**src/rtl/aes_round_sequencer.sv**
```systemverilog
// aes_round_sequencer
// Control FSM that walks the one-round feedback AES datapath through a full
// AES-128 encryption: fetches four round-key words per round from a
// synchronous key store, performs the round-0 whitening locally, fires
// rounds 1..NROUNDS on the datapath and captures the ciphertext.
//
// Optional build macro: AES_SEQ_ABORT_EN adds an 'abort' input that returns
// the sequencer to IDLE from any active state without a done pulse.
module aes_round_sequencer #(
    parameter int NROUNDS  = 10,
    parameter int KEY_BASE = 0,
    parameter int AW       = 6
) (
    input  logic          clk,
    input  logic          rst_n,
    input  logic          start,
`ifdef AES_SEQ_ABORT_EN
    input  logic          abort,
`endif
    input  logic [31:0]   pt0,
    input  logic [31:0]   pt1,
    input  logic [31:0]   pt2,
    input  logic [31:0]   pt3,
    output logic          busy,
    output logic          done,
    output logic [31:0]   ct0,
    output logic [31:0]   ct1,
    output logic [31:0]   ct2,
    output logic [31:0]   ct3,
    output logic [AW-1:0] key_addr,
    output logic          key_rd,
    input  logic [31:0]   key_rdata,
    output logic [31:0]   dp_a,
    output logic [31:0]   dp_b,
    output logic [31:0]   dp_c,
    output logic [31:0]   dp_d,
    output logic [31:0]   dp_k1,
    output logic [31:0]   dp_k2,
    output logic [31:0]   dp_k3,
    output logic [31:0]   dp_k4,
    output logic [3:0]    dp_round,
    output logic          dp_key_flag,
    input  logic [31:0]   dp_x,
    input  logic [31:0]   dp_y,
    input  logic [31:0]   dp_z,
    input  logic [31:0]   dp_w
);

    typedef enum logic [2:0] {
        S_IDLE,
        S_FETCH,
        S_LAST,
        S_WHITEN,
        S_FIRE,
        S_DONE
    } state_t;

    localparam logic [AW-1:0] KB       = AW'(KEY_BASE);
    localparam logic [3:0]    LAST_RND = 4'(NROUNDS);

    state_t      fsm;
    logic [3:0]  rnd;
    logic [1:0]  word_idx;
    logic [31:0] st_w [4];
    logic [31:0] kreg [4];
    logic        abort_req;

`ifdef AES_SEQ_ABORT_EN
    assign abort_req = abort;
`else
    assign abort_req = 1'b0;
`endif

    // Round-key word r*4+w lives at KEY_BASE + 4*r + w (unsigned, AW bits).
    function automatic logic [AW-1:0] key_word_addr(input logic [3:0] r,
                                                     input logic [1:0] wi);
        return KB + AW'({r, wi});
    endfunction

    // Key registers drive the datapath key inputs directly so they stay
    // stable from the end of the fetch burst through the FIRE cycle.
    assign dp_k1 = kreg[0];
    assign dp_k2 = kreg[1];
    assign dp_k3 = kreg[2];
    assign dp_k4 = kreg[3];

    // Sequencer FSM with all outputs registered.
    always_ff @(posedge clk or negedge rst_n) begin
        if (!rst_n) begin
            fsm         <= S_IDLE;
            rnd         <= 4'd0;
            word_idx    <= 2'd0;
            busy        <= 1'b0;
            done        <= 1'b0;
            key_rd      <= 1'b0;
            key_addr    <= '0;
            dp_key_flag <= 1'b0;
            dp_round    <= 4'd0;
            dp_a        <= '0;
            dp_b        <= '0;
            dp_c        <= '0;
            dp_d        <= '0;
            ct0         <= '0;
            ct1         <= '0;
            ct2         <= '0;
            ct3         <= '0;
            for (int i = 0; i < 4; i++) begin
                st_w[i] <= '0;
                kreg[i] <= '0;
            end
        end else begin
            done        <= 1'b0;
            dp_key_flag <= 1'b0;
            if (abort_req && fsm != S_IDLE) begin
                fsm    <= S_IDLE;
                busy   <= 1'b0;
                key_rd <= 1'b0;
            end else begin
                case (fsm)
                    S_IDLE, S_DONE: begin
                        busy <= 1'b0;
                        fsm  <= S_IDLE;
                        if (start) begin
                            st_w[0]  <= pt0;
                            st_w[1]  <= pt1;
                            st_w[2]  <= pt2;
                            st_w[3]  <= pt3;
                            rnd      <= 4'd0;
                            word_idx <= 2'd0;
                            dp_round <= 4'd0;
                            key_addr <= key_word_addr(4'd0, 2'd0);
                            key_rd   <= 1'b1;
                            busy     <= 1'b1;
                            fsm      <= S_FETCH;
                        end
                    end
                    S_FETCH: begin
                        // Read data lags the address by one cycle.
                        if (word_idx != 2'd0) begin
                            kreg[word_idx - 2'd1] <= key_rdata;
                        end
                        if (word_idx == 2'd3) begin
                            key_rd <= 1'b0;
                            fsm    <= S_LAST;
                        end else begin
                            word_idx <= word_idx + 2'd1;
                            key_addr <= key_word_addr(rnd, word_idx + 2'd1);
                        end
                    end
                    S_LAST: begin
                        kreg[3] <= key_rdata;
                        if (rnd == 4'd0) begin
                            // Round 0 AddRoundKey; the fourth word bypasses kreg.
                            dp_a <= st_w[0] ^ kreg[0];
                            dp_b <= st_w[1] ^ kreg[1];
                            dp_c <= st_w[2] ^ kreg[2];
                            dp_d <= st_w[3] ^ key_rdata;
                            fsm  <= S_WHITEN;
                        end else begin
                            dp_key_flag <= 1'b1;
                            dp_round    <= rnd;
                            fsm         <= S_FIRE;
                        end
                    end
                    S_WHITEN: begin
                        rnd      <= 4'd1;
                        word_idx <= 2'd0;
                        key_addr <= key_word_addr(4'd1, 2'd0);
                        key_rd   <= 1'b1;
                        fsm      <= S_FETCH;
                    end
                    S_FIRE: begin
                        if (rnd != LAST_RND) begin
                            rnd      <= rnd + 4'd1;
                            word_idx <= 2'd0;
                            key_addr <= key_word_addr(rnd + 4'd1, 2'd0);
                            key_rd   <= 1'b1;
                            fsm      <= S_FETCH;
                        end else begin
                            // Final round output is combinational from the datapath.
                            ct0  <= dp_x;
                            ct1  <= dp_y;
                            ct2  <= dp_z;
                            ct3  <= dp_w;
                            done <= 1'b1;
                            busy <= 1'b0;
                            fsm  <= S_DONE;
                        end
                    end
                    default: begin
                        fsm <= S_IDLE;
                    end
                endcase
            end
        end
    end

endmodule

```
**config.mk**
```make
export PLATFORM = ihp-sg13g2
export DESIGN_NAME = aes_round_sequencer
export DESIGN_NICKNAME = d
export VERILOG_FILES = /design/src/rtl/aes_round_sequencer.sv
export SDC_FILE = /design/constraint.sdc
export NUM_CORES = 1
export LEC_CHECK = 0
export CORE_ASPECT_RATIO = 0.6
export CORE_MARGIN = 18
export CORE_UTILIZATION = 57
export DETAILED_ROUTE_END_ITERATION = 7
export DONT_BUFFER_PORTS = 1
export HOLD_SLACK_MARGIN = 0.06
export PLACE_DENSITY_LB_ADDON = 0.15
export SYNTH_ARGS = -nofsm -noshare
export SYNTH_HDL_FRONTEND = slang
export SYNTH_SLANG_ARGS = --single-unit
```
**constraint.sdc**
```tcl
create_clock -name clk -period 3.8 [get_ports clk]
set_clock_uncertainty 0.15 [all_clocks]
set_input_delay 0.19 -clock clk [delete_from_list [all_inputs] [get_ports clk]]
set_output_delay 0.19 -clock clk [all_outputs]
set_load 0.02 [all_outputs]
```
==> results.cfg <==
[outcome]
status = finished with violations
violations = hold timing, fanout limit

[sta]
fmaxAchievable_mhz = 451
setup_viol = 0
drv_fanout = 1
tightest_slew_ns = 1.44
rsz0062_at_grt = false
whs_ns = -0.0900
slew_headroom = 0.427
final_max_slew_viol_count = 0
fin_crit_ns = 2.22
hold_viol_final = 11
setup-tns-final_ns = 0
fin_crit_sh = 0.584
setup_slack_ns = 1.58

[cts]
cts_root_buf = buf_16
clock-sinks = 533
numCtsBuffers = 84
cts_htree_levels = 4
clk_pin_slew_ns = 0.02
cts_tree = done
cts_setup_buffers = 0
insertion_delay_ns = 0.32
clockBufferDepth = 3

[power]
seqPwrFrac = 0.588
power.internal_mw = 16.3
clkPwrFrac = 0.252
total_power_mw = 21.7
pwr_density_cell_nw_per_um2 = 443
irDropWorstVdd_uv = 4340
p_leak_nw = 1870
power.switching_mw = 5.38
combPwrFrac = 0.161
p_sw_frac = 0.248

[drt]
wl_per_cell_um = 48.4
dr.pass1.iters = 4
ant_nets = 0
drt_iter0_markers = 840
drc = 0
vias = 13196
routed_wl_um = 92100
via_per_inst = 6.93

[cells_and_area]
final_util = 0.693
diodes = 0
fin_nets = 2184
final_cell_mix = dfrbpq_1, mux2_1, dlygate4sd3_1
layout-drive-gt1-share = 0.167
area_delta_synth_final_pct = 18.9
layoutNonFillerInstCount = 1905
layout_commonest_cell = dfrbpq_1
final_area_um2 = 49000

[floorplanning]
n_tap_cell = 0
initial_core_util = 0.583
die_w_um = 383
die_area_um2 = 93600
rows = 54
num_io_pins = 689
die_h_um = 244
core_area_um2 = 70700

[synthesis]
synthCells = 1488
synth_area_um2 = 41200
post-synth-top-area-cell = dfrbpq_1
ys_ff_latch = 533
synth_top_cell_area_share = 0.634
synth-warning-count = 1
seq_area_frac_synth = 0.634
syn_nets = 1779
ys_top_cells_by_area = dfrbpq_1, mux2_1, xnor2_1
syn_area_per_cell_um2 = 27.7
synthFlopType = dfrbpq_1
synth.distinct_cells = 36

[setup_path]
crit_required_ns = 3.85
cp_max_fo = 8
crit_path_end_kind = flop
path_class = flop to flop
critical_path_arrival_ns = 2.26
startpoint_type = flop

[placed_design]
port_buffers = 0
dpl_cell_area_um2 = 39800
post-dp-hpwl_um = 66700
globalplace.congestion = 0.569
preCtsSetupSlack_ns = 1.59
place_inst = 1515

[global_route]
grt_pass1_vias = 14096
grt_start_max_net_pins = 518
grt_usage = 0.123
grt_overflow_total = 0
grt_pass1_wl_um = 128000
antenna_found_initial = 0

[worst_hold_path]
hold_class = input port to asynchronous set/reset pin

[flow_run]
maxCapViolations = 0
[power by group through the flow]
stage	Clock, mW	Combinational [mW]	Sequential [mW]
global placement	0	3.14	12.8
CTS	5.47	3.47	12.8
detailed placement	0	3.21	12.8
finish	5.46	3.48	12.8
global route	5.67	3.78	13.0
floorplan	0	3.05	12.1
[cell families (layout without fill, tap and decap cells)]
logic type | after synthesis | in the layout | synth area share
xor gates and xnor gates | 132 | 132 | 0.0465
AOI/OAI and AO/OA | 158 | 158 | 0.0503
muxes | 389 | 389 | 0.171
DFF | 533 | 533 | 0.634
buffers and inverters | 95 | 512 | 0.0548
and+or+nand+nor | 181 | 181 | 0.0437
[worst paths after layout]
path	startpoint	endpoint	slack, ns	depth (start not counted)
min in group clk	st_w[116]	st_w[116]	0.17	1
max in group asynchronous	rst_n	dp_k2[30]	2.63	0
hold / removal	rst_n	ct0[30]	-0.09	0
setup / recovery	rnd[3]	ct3[30]	1.58	7
setup reg to reg	rnd[3]	ct3[30]	1.58	7
hold reg to reg	st_w[116]	st_w[116]	0.17	1
[synth_stat cells, drive strengths merged, types with 5 or more instances]
cell type / number
dfrbpq: 533
mux2: 389
nor2: 141
a21oi: 131
xnor2: 130
buf: 84
o21ai: 14
inv: 11
nand2: 8
nor2b: 8
a22oi: 6
a21o: 5
nand2b: 5
[per-layer routing]
metal | part of all wire | up-vias | wire length (um) | global-route usage
Metal1 | - | 6383 | - | -
Metal2 | 0.57 | 6614 | 52300 | 0.315
Metal3 | 0.42 | 199 | 38300 | 0.189
Metal4 | 0.016 | 0 | 1510 | 0.00189
Metal5 | 0 | - | 0 | 0
[cell type report]
| type | instances | area (um^2) |
|---|---|---|
| Timing Repair Buffer | 403 | 5560 |
| Clock buffer | 98 | 4420 |
| Inverter | 11 | 61.7 |
| Fill cell | 2639 | 21700 |
| Sequential cell | 533 | 26100 |
| Multi-Input combinational cell | 860 | 12800 |
[critical path: stages, from the launching register on]
cell and delay, ns:
dfrbpq_1 0.19, buf_1 0.16, nand3_1 0.26, nor2_2 0.33
buf_2 0.24, buf_1 0.25, buf_1 0.28, mux2_1 0.23
[timing repair]
| item | 4_1_cts | 5_1_grt |
|---|---|---|
| setup endpoints to repair | 0 | 0 |
| endpoints found under the hold margin | 436 | 0 |
| resized for setup | 0 | 0 |
| hold buffers | 290 | 0 |
[flip-flops by register name, indices dropped and copies added, names as in the netlist, 3 cells and up]
signal / flops
dp_k4: 32
ct3: 32
dp_k1: 32
dp_k2: 32
ct0: 32
dp_c: 32
dp_d: 32
dp_k3: 32
ct2: 32
dp_a: 32
key_addr: 6
rnd: 4
dp_round: 4
dp_b: 32
st_w: 128
fsm: 3
ct1: 32
Note: power is estimated with default switching activity, not from simulation.
